===== src/rtl/fb_scroll_if.sv =====
// Bus bundle between the scroll controller, the video timing block,
// the freq BRAM read port and the frame buffer RAM.
interface fb_scroll_if #(
    parameter int unsigned ADDR_W = 17
) ();
    logic [8:0]        x;
    logic [7:0]        y;
    logic              lower_blank;
    logic              scroll_en;
    logic              line_valid;
    logic              line_taken;
    logic              line_ren;
    logic [8:0]        line_raddr;
    logic [7:0]        line_rdata;
    logic [ADDR_W-1:0] fb_addr;
    logic [7:0]        fb_wdata;
    logic              fb_we;
    logic              fb_ready;
    logic [7:0]        y_offset;

    modport master (
        input  x, y, lower_blank, scroll_en, line_valid, line_rdata,
        output line_taken, line_ren, line_raddr, fb_addr, fb_wdata, fb_we,
               fb_ready, y_offset
    );

    modport slave (
        output x, y, lower_blank, scroll_en, line_valid, line_rdata,
        input  line_taken, line_ren, line_raddr, fb_addr, fb_wdata, fb_we,
               fb_ready, y_offset
    );
endinterface


===== src/rtl/fb_scroll_ctrl.sv =====
// Frame buffer owner: power-on clear, scrolled video read addressing and
// spectrum line copies during lower blanking. FB_CLEAR_EN enables the clear.
module fb_scroll_ctrl #(
    parameter int unsigned WIDTH      = 320,
    parameter int unsigned HEIGHT     = 240,
    parameter int unsigned SCROLL_DIV = 4,
    parameter int unsigned ADDR_W     = 17
) (
    input  logic        clk,
    input  logic        resetn,
    fb_scroll_if.master bus
);

    localparam int unsigned FC_W = (SCROLL_DIV > 1) ? $clog2(SCROLL_DIV) : 1;
    localparam int unsigned PIX  = WIDTH * HEIGHT;

    localparam logic [1:0] S_CLEAR = 2'd0;
    localparam logic [1:0] S_VIDEO = 2'd1;
    localparam logic [1:0] S_COPY  = 2'd2;
    localparam logic [1:0] S_WAIT  = 2'd3;

`ifdef FB_CLEAR_EN
    localparam logic [1:0] S_RESET = S_CLEAR;
`else
    localparam logic [1:0] S_RESET = S_VIDEO;
`endif

    logic [1:0]        r_state;
    logic [ADDR_W-1:0] r_cnt;
    logic [FC_W-1:0]   r_frame_cnt;
    logic              r_due;
    logic              r_lb_d;
    logic [7:0]        r_y_offset;
    logic              r_line_taken;
    logic              r_line_ren;
    logic [8:0]        r_line_raddr;
    logic [ADDR_W-1:0] r_fb_addr;
    logic [7:0]        r_fb_wdata;
    logic              r_fb_we;
    logic              r_fb_ready;

    logic [1:0]        w_state_nxt;
    logic [ADDR_W-1:0] w_cnt_nxt;
    logic [FC_W-1:0]   w_frame_nxt;
    logic              w_due_nxt;
    logic [7:0]        w_y_offset_nxt;
    logic              w_line_taken_nxt;
    logic              w_line_ren_nxt;
    logic [8:0]        w_line_raddr_nxt;
    logic [ADDR_W-1:0] w_fb_addr_nxt;
    logic [7:0]        w_fb_wdata_nxt;
    logic              w_fb_we_nxt;
    logic              w_fb_ready_nxt;

    logic              w_lb_rise;
    logic [8:0]        w_y_sum;
    logic [8:0]        w_y_mod;
    logic [ADDR_W-1:0] w_vid_addr;
    logic [ADDR_W-1:0] w_copy_base;

    // Scrolled video address; porch coordinates are addressed but never written
    assign w_lb_rise   = bus.lower_blank & ~r_lb_d;
    assign w_y_sum     = {1'b0, bus.y} + {1'b0, r_y_offset};
    assign w_y_mod     = (w_y_sum >= 9'(HEIGHT)) ? (w_y_sum - 9'(HEIGHT)) : w_y_sum;
    assign w_vid_addr  = ADDR_W'(bus.x) + ADDR_W'(w_y_mod) * ADDR_W'(WIDTH);
    assign w_copy_base = ADDR_W'(r_y_offset) * ADDR_W'(WIDTH);

    always_ff @(posedge clk or negedge resetn) begin
        if (!resetn) begin
            r_state      <= S_RESET;
            r_cnt        <= '0;
            r_frame_cnt  <= '0;
            r_due        <= 1'b0;
            r_lb_d       <= 1'b0;
            r_y_offset   <= '0;
            r_line_taken <= 1'b0;
            r_line_ren   <= 1'b0;
            r_line_raddr <= '0;
            r_fb_addr    <= '0;
            r_fb_wdata   <= '0;
            r_fb_we      <= 1'b0;
            r_fb_ready   <= 1'b0;
        end else begin
            r_state      <= w_state_nxt;
            r_cnt        <= w_cnt_nxt;
            r_frame_cnt  <= w_frame_nxt;
            r_due        <= w_due_nxt;
            r_lb_d       <= bus.lower_blank;
            r_y_offset   <= w_y_offset_nxt;
            r_line_taken <= w_line_taken_nxt;
            r_line_ren   <= w_line_ren_nxt;
            r_line_raddr <= w_line_raddr_nxt;
            r_fb_addr    <= w_fb_addr_nxt;
            r_fb_wdata   <= w_fb_wdata_nxt;
            r_fb_we      <= w_fb_we_nxt;
            r_fb_ready   <= w_fb_ready_nxt;
        end
    end

    always_comb begin
        w_state_nxt      = r_state;
        w_cnt_nxt        = r_cnt;
        w_frame_nxt      = r_frame_cnt;
        w_due_nxt        = r_due;
        w_y_offset_nxt   = r_y_offset;
        w_line_taken_nxt = 1'b0;
        w_line_ren_nxt   = 1'b0;
        w_line_raddr_nxt = '0;
        w_fb_addr_nxt    = w_vid_addr;
        w_fb_wdata_nxt   = '0;
        w_fb_we_nxt      = 1'b0;
        w_fb_ready_nxt   = r_fb_ready;

        case (r_state)
            S_CLEAR: begin
                if (r_cnt == ADDR_W'(PIX)) begin
                    w_fb_ready_nxt = 1'b1;
                    w_cnt_nxt      = '0;
                    w_state_nxt    = S_VIDEO;
                end else begin
                    w_fb_we_nxt   = 1'b1;
                    w_fb_addr_nxt = r_cnt;
                    w_cnt_nxt     = r_cnt + ADDR_W'(1);
                end
            end

            S_VIDEO: begin
                w_fb_ready_nxt = 1'b1;
                // Frame counter freezes while a scroll step is pending
                if (w_lb_rise && !r_due) begin
                    if (r_frame_cnt == FC_W'(SCROLL_DIV - 1)) begin
                        w_frame_nxt = '0;
                        w_due_nxt   = 1'b1;
                    end else begin
                        w_frame_nxt = r_frame_cnt + FC_W'(1);
                    end
                end
                if (bus.lower_blank) begin
                    if (w_due_nxt && bus.line_valid && bus.scroll_en) begin
                        w_state_nxt      = S_COPY;
                        w_cnt_nxt        = '0;
                        w_line_ren_nxt   = 1'b1;
                        w_line_raddr_nxt = '0;
                    end else begin
                        w_state_nxt = S_WAIT;
                    end
                end
            end

            S_COPY: begin
                w_fb_ready_nxt = 1'b1;
                if (r_cnt < ADDR_W'(WIDTH - 1)) begin
                    w_line_ren_nxt   = 1'b1;
                    w_line_raddr_nxt = 9'(r_cnt + ADDR_W'(1));
                end
                // Read data trails the issued address by one cycle
                if (r_cnt != '0) begin
                    w_fb_we_nxt    = 1'b1;
                    w_fb_addr_nxt  = w_copy_base + r_cnt - ADDR_W'(1);
                    w_fb_wdata_nxt = bus.line_rdata;
                end
                if (r_cnt == ADDR_W'(WIDTH)) begin
                    w_line_taken_nxt = 1'b1;
                    w_due_nxt        = 1'b0;
                    w_y_offset_nxt   = (r_y_offset == 8'(HEIGHT - 1)) ? 8'd0
                                                                      : r_y_offset + 8'd1;
                    w_cnt_nxt        = '0;
                    w_state_nxt      = S_WAIT;
                end else begin
                    w_cnt_nxt = r_cnt + ADDR_W'(1);
                end
            end

            S_WAIT: begin
                w_fb_ready_nxt = 1'b1;
                if (!bus.lower_blank) begin
                    w_state_nxt = S_VIDEO;
                end
            end

            default: begin
                w_state_nxt = S_RESET;
            end
        endcase
    end

    assign bus.line_taken = r_line_taken;
    assign bus.line_ren   = r_line_ren;
    assign bus.line_raddr = r_line_raddr;
    assign bus.fb_addr    = r_fb_addr;
    assign bus.fb_wdata   = r_fb_wdata;
    assign bus.fb_we      = r_fb_we;
    assign bus.fb_ready   = r_fb_ready;
    assign bus.y_offset   = r_y_offset;

endmodule


===== src/flat_wrapper.sv =====
// flat-port wrapper written by rule: the top's interface ports become plain ports
module fb_scroll_ctrl_flat 
#(
    parameter int unsigned WIDTH      = 320,
    parameter int unsigned HEIGHT     = 240,
    parameter int unsigned SCROLL_DIV = 4,
    parameter int unsigned ADDR_W     = 17
)
  (clk, resetn, bus_x, bus_y, bus_lower_blank, bus_scroll_en, bus_line_valid, bus_line_rdata, bus_line_taken, bus_line_ren, bus_line_raddr, bus_fb_addr, bus_fb_wdata, bus_fb_we, bus_fb_ready, bus_y_offset);
  fb_scroll_if #(.ADDR_W(ADDR_W)) bus_i ();
  input  logic clk;
  input  logic resetn;
  input wire logic [$bits(bus_i.x)-1:0] bus_x;
  input wire logic [$bits(bus_i.y)-1:0] bus_y;
  input wire logic [$bits(bus_i.lower_blank)-1:0] bus_lower_blank;
  input wire logic [$bits(bus_i.scroll_en)-1:0] bus_scroll_en;
  input wire logic [$bits(bus_i.line_valid)-1:0] bus_line_valid;
  input wire logic [$bits(bus_i.line_rdata)-1:0] bus_line_rdata;
  output wire logic [$bits(bus_i.line_taken)-1:0] bus_line_taken;
  output wire logic [$bits(bus_i.line_ren)-1:0] bus_line_ren;
  output wire logic [$bits(bus_i.line_raddr)-1:0] bus_line_raddr;
  output wire logic [$bits(bus_i.fb_addr)-1:0] bus_fb_addr;
  output wire logic [$bits(bus_i.fb_wdata)-1:0] bus_fb_wdata;
  output wire logic [$bits(bus_i.fb_we)-1:0] bus_fb_we;
  output wire logic [$bits(bus_i.fb_ready)-1:0] bus_fb_ready;
  output wire logic [$bits(bus_i.y_offset)-1:0] bus_y_offset;
  assign bus_i.x = bus_x;
  assign bus_i.y = bus_y;
  assign bus_i.lower_blank = bus_lower_blank;
  assign bus_i.scroll_en = bus_scroll_en;
  assign bus_i.line_valid = bus_line_valid;
  assign bus_i.line_rdata = bus_line_rdata;
  assign bus_line_taken = bus_i.line_taken;
  assign bus_line_ren = bus_i.line_ren;
  assign bus_line_raddr = bus_i.line_raddr;
  assign bus_fb_addr = bus_i.fb_addr;
  assign bus_fb_wdata = bus_i.fb_wdata;
  assign bus_fb_we = bus_i.fb_we;
  assign bus_fb_ready = bus_i.fb_ready;
  assign bus_y_offset = bus_i.y_offset;
  fb_scroll_ctrl #(.WIDTH(WIDTH), .HEIGHT(HEIGHT), .SCROLL_DIV(SCROLL_DIV), .ADDR_W(ADDR_W)) u_core (.clk(clk), .resetn(resetn), .bus(bus_i));
endmodule

===== config.mk =====
export PLATFORM = asap7
export DESIGN_NAME = fb_scroll_ctrl_flat
export DESIGN_NICKNAME = d
export VERILOG_FILES = /design/src/rtl/fb_scroll_if.sv /design/src/rtl/fb_scroll_ctrl.sv /design/src/flat_wrapper.sv
export SDC_FILE = /design/constraint.sdc
export NUM_CORES = 1
export LEC_CHECK = 0
export BUFFER_PORTS_ARGS = -buffer_cell BUFx2_ASAP7_75t_R
export CORE_UTILIZATION = 54
export CORNER = TC
export DETAILED_ROUTE_END_ITERATION = 6
export GPL_ROUTABILITY_DRIVEN = 0
export PLACE_DENSITY = 0.86
export SYNTH_ARGS = -nofsm -noshare
export SYNTH_HDL_FRONTEND = slang
export SYNTH_SLANG_ARGS = --single-unit

===== constraint.sdc =====
# times in ps, capacitances in fF
create_clock -name clk -period 630 [get_ports clk]
set_clock_uncertainty 5 [all_clocks]
set_input_delay 63 -clock clk [delete_from_list [all_inputs] [get_ports clk]]
set_output_delay 63 -clock clk [all_outputs]
set_load 5 [all_outputs]

==> qor.txt, run 1 <==
=================================================================================================
Cts bufs inserted                                                                               9
Sum of overflow across all layers after global routing                                          0
Average size of a mapped cell                                                           0.129 µm²
Unrepaired setup endpoints after global routing                                               yes
Max cap viols                                                                                   0
Sequential area share after synthesis                                                       29.1%
Number of distinct library cell variants in the gate-level netlist after synthesis             50
Arrival time worst endpoint                                                                666 ps
Worst hold margin                                                                         6.44 ps
Detailed-route via count                                                                     6862
Fmax                                                                                     1.60 GHz
Max Fanout on Critical Path                                                                    10
Areal power density over the cells                                                    6680 mW/mm²
Antenna diode instance count                                                                    0
Type of destination of the critical path                                                 register
Proportion of layout cells with a drive suffix above 1                                      42.6%
H-tree levels                                                                                   3
Top library cells by usage in the layout, fill and taps aside                        86 x INVx1_ASAP7_75t_R, 77 x BUFx2_ASAP7_75t_R, 69 x DFFASRHQNx1_ASAP7_75t_R, 69 x TIEHIx1_ASAP7_75t_R, 53 x XNOR2x2_ASAP7_75t_R
Fin crit share                                                                              99.3%
Buffer depth of the longest clock path                                                          2
GR Util All Layers                                                                          9.83%
Clock latency of the later-clocked register in the worst-skew pair                          64 ps
Transition time at the pin with the least slew margin                                      147 ps
Largest net degree at the start of global routing                                              40
Final std cell area, no fill                                                              104 µm²
Fillcell total                                                                                845
Peak supply drop                                                                        0.00281 V
Number of standard cells after synthesis                                                      695
Slew Limit Fails                                                                                0
Wire length per cell after detailed routing                                               1.86 µm
Number of warnings printed during yosys synthesis                                               1
Die X-Extent                                                                              14.9 µm
Number of nets still failing antenna checks after routing                                       0
Run status                                                                           finished clean
Setup CP Type                                                                          reg -> reg
Fraction of synthesis flops using an asynchronous set or reset pin                           100%
Startpoint Class                                                                         register
Total power after layout                                                                   697 µW
Via density per instance                                                                     7.13
Core utilization of the finished layout                                                     64.0%
Hold-critical path depth                                                                        2
Clock transition at the registers of the reported paths                                     23 ps
Most used flip-flop cell after synthesis                                             DFFASRHQNx1_ASAP7_75t_R
Slew Limit Headroom                                                                         54.0%
Synthesis-to-layout area growth                                                             16.0%
Area after detailed placement                                                             101 µm²
Initial core utilization                                                                    55.1%
Post-Synthesis Cell Area                                                                 89.9 µm²
NumNets Final                                                                                 902
Clock tree from TritonCTS                                                                   built
Vias in the first global route                                                               6139
Detailed-routing iteration count for the pre-antenna-repair pass                                4
Wire length of the first global-routing pass                                              2930 µm
First DRT Iteration DRCs                                                                      249
Total count of hold-check failures in the final report                                          0
Wire length reported by the detailed router                                               1790 µm
Static Leakage                                                                          0.0862 µW
Total of endpoints with negative setup slack in the final report                                0
Area of the core                                                                          163 µm²
Path depth of the worst reg2reg path                                                           18
Number of register bits inferred by synthesis                                                  69
Required time at the endpoint of the critical path                                         671 ps
DRC violation count after routing                                                               0
Quantity of I/O buffers inserted on ports                                                      75
Die Area                                                                                  222 µm²
Minimum clock period after layout                                                          626 ps
Floorplan die height                                                                      14.9 µm
Total I/O pin count                                                                            76
Clock tree sinks                                                                               69
Path type of the worst min-delay path                                                   in -> reg
Hpwl dp                                                                                   1370 µm
Root cell of the clock tree                                                          BUFx4_ASAP7_75t_R
Row cnt                                                                                        47
Commonest non-fill, non-tap cell in the layout                                       INVx1_ASAP7_75t_R
=================================================================================================
==> worst max-delay path, cell delays in order, from the launching register on <==
cell                     delay [ps]
DFFASRHQNx1_ASAP7_75t_R          74
BUFx6f_ASAP7_75t_R               31
XNOR2x2_ASAP7_75t_R              34
NOR2x1_ASAP7_75t_R               16
FAx1_ASAP7_75t_R                 30
INVx1_ASAP7_75t_R                19
FAx1_ASAP7_75t_R                 67
XOR2x2_ASAP7_75t_R               45
OA21x2_ASAP7_75t_R               25
AO21x1_ASAP7_75t_R               21
AO22x2_ASAP7_75t_R               28
FAx1_ASAP7_75t_R                 27
INVx1_ASAP7_75t_R                20
MAJx2_ASAP7_75t_R                32
OA211x2_ASAP7_75t_R              32
XNOR2x2_ASAP7_75t_R              28
OA21x2_ASAP7_75t_R               23
OA211x2_ASAP7_75t_R              36
OAI22x1_ASAP7_75t_R              12
==> area by class of cell <==
type | instances | area (µm²) | share of cell area [%]
sequential | 69 | 26.2 | 25.1
clock inverter | 5 | 0.423 | 0.405
timing repair buffer | 132 | 10.7 | 10.2
tap | 94 | 2.74 | 2.63
clock buffer | 11 | 1.17 | 1.12
multi-input combinational | 492 | 56.1 | 53.8
tie | 69 | 3.02 | 2.89
inverter | 91 | 4.08 | 3.91
==> flip-flops by register name, summed over array words and instances (netlist names) <==
register	flops
u_core.bus.fb_addr	17
u_core.bus.line_ren	1
u_core.bus.fb_ready	1
u_core.bus.fb_we	1
u_core.bus.line_raddr	9
u_core.r_cnt	17
u_core.r_lb_d	1
u_core.bus.fb_wdata	8
u_core.r_state	2
u_core.r_frame_cnt	2
u_core.r_due	1
u_core.bus.line_taken	1
u_core.bus.y_offset	8
==> stage by stage <==
stage	cells	TNS, ps	setup slack (ps)
detailed placement	930	-2.42	-2.42
floorplan	763	-24.0	-21.7
CTS	953	-0.787	-0.470
finish	963	0	4.29
global route	963	-34.2	-16.4
global placement	930	0	8.25
==> Yosys cell counts, types with 3 or more instances <==
cell type / instances / share of area [%]
INVx1_ASAP7_75t_R: 89 / 4.3
DFFASRHQNx1_ASAP7_75t_R: 69 / 29
XNOR2x2_ASAP7_75t_R: 53 / 9.5
AND3x1_ASAP7_75t_R: 52 / 5.1
AO21x1_ASAP7_75t_R: 42 / 4.1
AND2x2_ASAP7_75t_R: 40 / 3.9
NAND2x1_ASAP7_75t_R: 39 / 3.8
OA21x2_ASAP7_75t_R: 38 / 4.3
BUFx2_ASAP7_75t_R: 31 / 2.5
OR3x1_ASAP7_75t_R: 29 / 2.8
NOR2x1_ASAP7_75t_R: 28 / 2.7
OAI21x1_ASAP7_75t_R: 22 / 2.9
XOR2x2_ASAP7_75t_R: 18 / 3.2
OA211x2_ASAP7_75t_R: 14 / 1.8
OR2x2_ASAP7_75t_R: 14 / 1.4
AO221x1_ASAP7_75t_R: 13 / 2.1
AO32x1_ASAP7_75t_R: 10 / 1.3
MAJx2_ASAP7_75t_R: 10 / 1.5
FAx1_ASAP7_75t_R: 8 / 1.8
OR4x1_ASAP7_75t_R: 7 / 0.79
AND4x1_ASAP7_75t_R: 5 / 0.57
BUFx6f_ASAP7_75t_R: 5 / 0.81
AND5x1_ASAP7_75t_R: 4 / 0.52
AO211x2_ASAP7_75t_R: 4 / 1.0
AOI21x1_ASAP7_75t_R: 4 / 0.52
BUFx8_ASAP7_75t_R: 4 / 0.78
NOR3x1_ASAP7_75t_R: 4 / 0.71
OA22x2_ASAP7_75t_R: 3 / 0.49
OA33x2_ASAP7_75t_R: 3 / 0.49
OR5x1_ASAP7_75t_R: 3 / 0.39
==> repair_timing <==
action	CTS	global route
pin swaps	13	30
gates resized for setup	2	4
hold buffers	1	0
setup endpoints to repair	2	4
endpoints found under the hold margin	1	0
setup buffers	6	10
cloned	0	0
==> kinds of logic after synthesis <==
kind of cell               Yosys count  synth area share, %
AOI/OAI and AO/OA                  169                 22.2
xor gates and xnor gates            73                 13.0
adders and majority gates           19                 3.44
buffers and inverters              133                 8.77
DFF                                 69                 29.1
other                                1               0.0486
and+or+nand+nor                    231                 23.4
==> per-layer routing <==
metal,up-vias,wire [µm],track usage [%]
M1,2623,-,-
M2,3712,635,23.4
M3,483,908,20.1
M4,42,222,2.83
M5,2,24,1.42
M6,0,0,0
M7,-,0,0
==> worst paths after layout <==
kind                                         from                  endpoint  slack (ps)
max                        u_core.bus.y_offset[2]    u_core.bus.fb_addr[16]           4
min                             bus_line_rdata[4]    u_core.bus.fb_wdata[4]           6
max reg2reg                u_core.bus.y_offset[2]    u_core.bus.fb_addr[16]           4
min reg2reg                          u_core.r_due              u_core.r_due          67
max in group asynchronous                  resetn         u_core.r_state[0]         461
min in group asynchronous                  resetn  u_core.bus.line_raddr[3]          15
==> power by group <==
group | switching (µW) | internal, µW
Combinational | 234 | 214
Clock | 48.5 | 36.2
Sequential | 18.2 | 146
Power figures use the tool's default switching activity.
==> run 2, diff against run 1 <==
Settings changed: CTS_BUF_LIST set to BUFx4_ASAP7_75t_R BUFx8_ASAP7_75t_R BUFx16f_ASAP7_75t_R.
==> run 2 against run 1 <==
Compared with the run above:
- global-route usage did not move
- setup slack stayed put
- sequential power hardly changed
- combinational power about the same
- critical path depth unchanged
- count of clock-buffer cells in the layout unchanged
==> qor.txt, run 2 (synthesized netlist as in run 1, its figures left out) <==
=================================================================================
Clock tree from TritonCTS                                                   built
GR Util All Layers                                                          9.83%   unchanged
Proportion of power drawn by the clock network                              12.3%   +0.2 points
Quantity of I/O buffers inserted on ports                                      75   unchanged
Int Pwr                                                                    398 µW   +0.31%
Detailed-route via count                                                     6862   unchanged
Routed M2 length                                                           635 µm   unchanged
Path type of the worst min-delay path                                   in -> reg
Max cap viols                                                                   0   unchanged
Top library cells by usage in the layout, fill and taps aside        86 x INVx1_ASAP7_75t_R, 76 x BUFx2_ASAP7_75t_R, 69 x DFFASRHQNx1_ASAP7_75t_R, 69 x TIEHIx1_ASAP7_75t_R, 53 x XNOR2x2_ASAP7_75t_R
Antenna diode instance count                                                    0   unchanged
Wire length per cell after detailed routing                               1.86 µm   unchanged
Synthesis-to-layout area growth                                             16.0%   about the same
H-tree levels                                                                   3   unchanged
Sum of overflow across all layers after global routing                          0   unchanged
Clock latency of the later-clocked register in the worst-skew pair          64 ps   about the same
Sw frac                                                                     43.0%   -0.075 points
Cts bufs inserted                                                               9   unchanged
Fraction of power consumed by sequential logic                              23.6%   about the same
Min setup slack post-route                                                4.29 ps   unchanged
Proportion of layout cells with a drive suffix above 1                      42.6%   unchanged
Area after detailed placement                                             101 µm²   unchanged
Total of endpoints with negative setup slack in the final report                0   unchanged
Setup CP Type                                                          reg -> reg
Area of the core                                                          163 µm²   unchanged
Run status                                                           finished clean
Minimum clock period after layout                                          626 ps   unchanged
Placed Instances                                                              930   unchanged
Pre-CTS WS                                                               -2.42 ps   unchanged
Total I/O pin count                                                            76   unchanged
Slew Limit Headroom                                                         54.0%   unchanged
Final standard cell count with taps included and fillers excluded             963   unchanged
Row cnt                                                                        47   unchanged
First DRT Iteration DRCs                                                      249   unchanged
DRC violation count after routing                                               0   unchanged
Storage cell area                                                        26.2 µm²   unchanged
Transition time at the pin with the least slew margin                      147 ps   unchanged
Number of nets still failing antenna checks after routing                       0   unchanged
Slew Limit Fails                                                                0   unchanged
Clock tree sinks                                                               69   unchanged
NumNets Final                                                                 902   unchanged
Startpoint Class                                                         register
Critical register-to-register path startpoint                        u_core.bus.y_offset[2]
Power share of the combinational group                                      64.1%   -0.2 points
Switching power                                                            301 µW   about the same
Fillcell total                                                                844   -0.12%
Root cell of the clock tree                                          BUFx4_ASAP7_75t_R
Peak supply drop                                                        0.00281 V   +0.11%
Vias in the first global route                                               6139   unchanged
Die X-Extent                                                              14.9 µm   unchanged
Final std cell area, no fill                                              104 µm²   about the same
Min-Delay Startpoint                                                 bus_line_rdata[4]
Unrepaired setup endpoints after global routing                               yes
Areal power density over the cells                                    6690 mW/mm²   +0.15%
Clock transition at the registers of the reported paths                     23 ps   about the same
Initial core utilization                                                    55.1%   unchanged
Area of combinational cells with multiple inputs                         56.1 µm²   unchanged
Routed length on M4                                                        222 µm   unchanged
Via density per instance                                                     7.13   unchanged
Floorplan die height                                                      14.9 µm   unchanged
Total count of hold-check failures in the final report                          0   unchanged
Largest net degree at the start of global routing                              40   unchanged
CP startpoint                                                        u_core.bus.y_offset[2]
Amount of wire on M3 after detailed routing                                908 µm   unchanged
Type of destination of the critical path                                 register
Buffer depth of the longest clock path                                          2   unchanged
Arrival time worst endpoint                                                666 ps   about the same
Hpwl dp                                                                   1370 µm   unchanged
Fin crit share                                                              99.3%   unchanged
Commonest non-fill, non-tap cell in the layout                       INVx1_ASAP7_75t_R
Max Fanout on Critical Path                                                    10   unchanged
Detailed-routing iteration count for the pre-antenna-repair pass                4   unchanged
Setup TNS                                                                    0 ps   unchanged
Static Leakage                                                          0.0863 µW   about the same
Wire length reported by the detailed router                               1790 µm   unchanged
Wire length of the first global-routing pass                              2930 µm   unchanged
Die Area                                                                  222 µm²   unchanged
Core utilization of the finished layout                                     64.0%   about the same
Fmax                                                                     1.60 GHz   unchanged
Required time at the endpoint of the critical path                         671 ps   about the same
=================================================================================
[run 2: cell types whose count changed in the layout (fill, tap and decap cells not counted)]
cell | before | now
BUFx2_ASAP7_75t_R | 77 | 76
BUFx4_ASAP7_75t_R | 9 | 10
[run 2: layout make-up]
type                    instances  area share (%)
multi-input cells             492            53.7
well taps                      94            2.63
clock inverters                 5           0.405
tie cells                      69            2.89
repair buffers                132            10.2
clock buffers                  11            1.15
flip-flops and latches         69            25.1
inverters                      91            3.91
[run 2: worst max-delay path, stage by stage, from the launching register on]
cell and delay (ps):
DFFASRHQNx1_ASAP7_75t_R 74, BUFx6f_ASAP7_75t_R 31, XNOR2x2_ASAP7_75t_R 34, NOR2x1_ASAP7_75t_R 16
FAx1_ASAP7_75t_R 30, INVx1_ASAP7_75t_R 19, FAx1_ASAP7_75t_R 67, XOR2x2_ASAP7_75t_R 45
OA21x2_ASAP7_75t_R 25, AO21x1_ASAP7_75t_R 21, AO22x2_ASAP7_75t_R 28, FAx1_ASAP7_75t_R 27
INVx1_ASAP7_75t_R 20, MAJx2_ASAP7_75t_R 32, OA211x2_ASAP7_75t_R 32, XNOR2x2_ASAP7_75t_R 28
OA21x2_ASAP7_75t_R 23, OA211x2_ASAP7_75t_R 36, OAI22x1_ASAP7_75t_R 12
[run 2: power groups by stage]
stage | registers [µW] | logic [µW] | clock network [µW]
3_5_place_dp | 168 | 425 | 0
5_1_grt | 167 | 466 | 91.6
4_1_cts | 164 | 431 | 86.5
3_3_place_gp | 167 | 421 | 0
6_report | 165 | 448 | 85.9
2_1_floorplan | 160 | 371 | 0
[run 2: per-stage QoR]
stage	power, µW	hold slack, ps
final	699	6.44
after floorplan	532	31.3
after global placement	588	66.9
after CTS	682	4.86
after global routing	724	2.11
after detailed placement	593	67.3
[run 2: final timing paths]
kind                                       endpoint  slack [ps]  cells past startpoint
min reg2reg                            u_core.r_due          67                      2
max                          u_core.bus.fb_addr[16]           4                     18
min in group asynchronous  u_core.bus.line_raddr[3]          15                      1
max reg2reg                  u_core.bus.fb_addr[16]           4                     18
min                          u_core.bus.fb_wdata[4]           6                      2
max in group asynchronous         u_core.r_state[0]         461                      2
[run 2: what timing repair did]
action | 4_1_cts | 5_1_grt
setup buffers | 6 | 10
endpoints found under the hold margin | 1 | 0
setup endpoints to repair | 2 | 4
hold buffers | 1 | 0
gates resized for setup | 2 | 4
pin swaps | 13 | 30
[run 2: metal layers]
| layer | vias up | global-route usage, % |
|---|---|---|
| M7 | - | 0 |
| M6 | 0 | 0 |
| M5 | 2 | 1.42 |
| M4 | 42 | 2.83 |
| M3 | 483 | 20.1 |
| M2 | 3712 | 23.4 |
| M1 | 2623 | - |
==> run 3, diff against run 2 <==
Settings changed: CORE_UTILIZATION 54 to 65, PLACE_DENSITY 0.86 to 0.95, SETUP_SLACK_MARGIN set to 10.0.
Clock period 630 ps to 740 ps, I/O delays scaled along.
==> run 3 against run 2 <==
Compared with the run above:
- wire length is 0.11% higher
- fmax decreased by 7.0%
- non-clock buffer count shrank 46
- final area fell by 4.8%
- critical endpoint unchanged
- largest cell class unchanged
- register-to-register slack better by 63 ps
- total power down 19%
- sequential share of layout area up 1.3 points
- clock power decreased by 22%
- critical path type unchanged
- combinational power down 23%
==> qor.txt, run 3 (synthesized netlist as in run 1, its figures left out) <==
=================================================================================
GR Util All Layers                                                          11.6%   +1.8 points
Fraction of power consumed by sequential logic                              26.8%   +3.2 points
CTS Hold Buffers Added                                                          0   -1
Type of destination of the critical path                                 register
Fin crit share                                                              91.0%   -8.4 points
Power share of the combinational group                                      61.4%   -2.7 points
Areal power density over the cells                                    5670 mW/mm²   -15%
Buffer depth of the longest clock path                                          2   unchanged
Post-CTS Repair Setup Buffers                                                   0   -6
Clock transition at the registers of the reported paths                     23 ps   about the same
H-tree levels                                                                   3   unchanged
Die X-Extent                                                              13.8 µm   -7.7%
Antenna diode instance count                                                    0   unchanged
Static Leakage                                                          0.0770 µW   -11%
Setup TNS                                                                    0 ps   unchanged
Floorplan die height                                                      13.8 µm   -7.7%
Peak supply drop                                                        0.00307 V   +9.3%
Max stage delay cell, worst path                                     DFFASRHQNx1_ASAP7_75t_R
Commonest non-fill, non-tap cell in the layout                       INVx1_ASAP7_75t_R
Switching power                                                            251 µW   -16%
Top library cells by usage in the layout, fill and taps aside        89 x INVx1_ASAP7_75t_R, 75 x BUFx2_ASAP7_75t_R, 69 x DFFASRHQNx1_ASAP7_75t_R, 69 x TIEHIx1_ASAP7_75t_R, 53 x XNOR2x2_ASAP7_75t_R
Largest net degree at the start of global routing                              38   -5.0%
Delay-heaviest family, CP                                            compound AO/OA/AOI/OAI gates
Storage cell area                                                        26.2 µm²   unchanged
Wire length of the first global-routing pass                              2920 µm   -0.10%
Wire length per cell after detailed routing                               1.97 µm   +6.2%
Slew Limit Fails                                                                0   unchanged
CTS resizes                                                                     0   -2
Run status                                                           finished clean
Hpwl dp                                                                   1410 µm   +2.6%
Clock latency of the later-clocked register in the worst-skew pair          65 ps   about the same
Number of nets still failing antenna checks after routing                       0   unchanged
Detailed-route via count                                                     6862   unchanged
Slowest cell delay on critical path                                         91 ps   +17 ps
Required time at the endpoint of the critical path                         781 ps   +110 ps
Area of the core                                                          136 µm²   -17%
Proportion of layout cells with a drive suffix above 1                      38.4%   -4.1 points
Max cap viols                                                                   0   unchanged
Quantity of I/O buffers inserted on ports                                      75   unchanged
Detailed-routing iteration count for the pre-antenna-repair pass                6   +2
Synthesis-to-layout area growth                                             10.5%
Clock tree sinks                                                               69   unchanged
Wire length reported by the detailed router                               1790 µm   +0.11%
Path type of the worst min-delay path                                   in -> reg
Cts bufs inserted                                                               9   unchanged
Fmax                                                                     1.49 GHz   -7.0%
Via density per instance                                                     7.56   +6.1%
Fillcell total                                                                627   -26%
Die Area                                                                  189 µm²   -15%
Max Fanout on Critical Path                                                     8   -2
Area of combinational cells with multiple inputs                         55.9 µm²   -0.42%
Total of endpoints with negative setup slack in the final report                0   unchanged
Path depth of the worst reg2reg path                                           19   +1
Sum of overflow across all layers after global routing                          0   unchanged
First DRT Iteration DRCs                                                      265   +6.4%
Transition time at the pin with the least slew margin                      202 ps   +55.2 ps
NumNets Final                                                                 856   -5.1%
Top cell by count, worst path                                        OA21x2_ASAP7_75t_R
Root cell of the clock tree                                          BUFx4_ASAP7_75t_R
Total count of hold-check failures in the final report                          0   unchanged
Worst hold margin                                                         9.67 ps   +3.24 ps
Row cnt                                                                        43   -8.5%
CP cell instances                                                    AND5x1 > AND2x2 > AND3x1 > OA21x2 > AO21x1 > AOI22x1 > MAJx2 > MAJx2 > NOR2x1 > OA21x2 > AO21x1 > AO22x1 > FAx1 > OR5x1 > OA211x2 > XNOR2x2 > OA21x2 > OA211x2 > OAI22x1
Setup CP Type                                                          reg -> reg
Startpoint Class                                                         register
Critical Path Stages                                                           19   +1
Clock tree from TritonCTS                                                   built
Proportion of power drawn by the clock network                              11.8%   -0.5 points
Minimum clock period after layout                                          673 ps   +47.4 ps
Int Pwr                                                                    313 µW   -21%
Total I/O pin count                                                            76   unchanged
Hold-critical path depth                                                        1   -1
Sw frac                                                                     44.6%   +1.5 points
Arrival time worst endpoint                                                714 ps   +47 ps
Vias in the first global route                                               6230   +1.5%
Unrepaired setup endpoints after global routing                                no
DRC violation count after routing                                               0   unchanged
Total buffers and inverters traversed by the critical path                      0   -3
Slew Limit Headroom                                                         36.8%   -17 points
Initial core utilization                                                    66.1%   +11 points
=================================================================================
## run 3: cell count changes in the layout (fill, tap and decap cells not counted), sizes merged
cell  before  now
BUF      143   95
INV       96   97
## run 3: final timing paths
check	from	end	slack [ps]
min in group asynchronous	resetn	u_core.bus.fb_wdata[5]	25
min	bus_lower_blank	u_core.r_lb_d	10
max in group asynchronous	resetn	u_core.r_state[0]	563
max	u_core.r_cnt[2]	u_core.bus.fb_addr[16]	67
max reg2reg	u_core.r_cnt[2]	u_core.bus.fb_addr[16]	67
min reg2reg	u_core.r_due	u_core.r_due	69
## run 3: cell type report
cell class | count | area share, %
Clock buffer | 9 | 0.924
Clock inverter | 6 | 0.484
Inverter | 91 | 4.05
Multi-Input combinational cell | 492 | 56.2
Sequential cell | 69 | 26.3
Tap cell | 86 | 2.52
Tie cell | 69 | 3.04
Timing Repair Buffer | 86 | 6.47
## run 3: through the flow
step	utilization, %	total power, µW	setup slack, ps	cells	area [µm²]
6_report	73.1	564	66.9	908	99.4
5_1_grt	73.1	583	43.9	908	99.4
4_1_cts	73.1	561	71.7	908	99.4
3_5_place_dp	72.0	497	71.6	893	98.0
3_3_place_gp	72.0	488	85.4	893	98.0
2_1_floorplan	-	453	45.4	763	92.9
## run 3: power groups by stage
stage / Clock (µW) / Sequential [µW] / Combinational (µW)
after floorplan: 0 / 137 / 316
after global placement: 0 / 152 / 336
after detailed placement: 0 / 153 / 344
after CTS: 66.6 / 150 / 344
after global routing: 70.3 / 152 / 360
final: 66.6 / 151 / 346
## run 3: worst reg2reg max path, delay by kind of cell, from the launching register on
kind / cells / stage delay, ps
AOI/OAI and AO/OA: 10 / 237
and+or+nand+nor: 5 / 198
adders and majority gates: 3 / 95
DFF: 1 / 91
xor gates and xnor gates: 1 / 29
## run 3: per-layer routing
metal | wire length (µm) | GRT usage (%) | up-vias
M1 | - | - | 2530
M2 | 551 | 25.3 | 3667
M3 | 946 | 25.0 | 598
M4 | 255 | 3.83 | 65
M5 | 37 | 2.23 | 2
M6 | 0 | 0 | 0
M7 | 0 | 0 | -
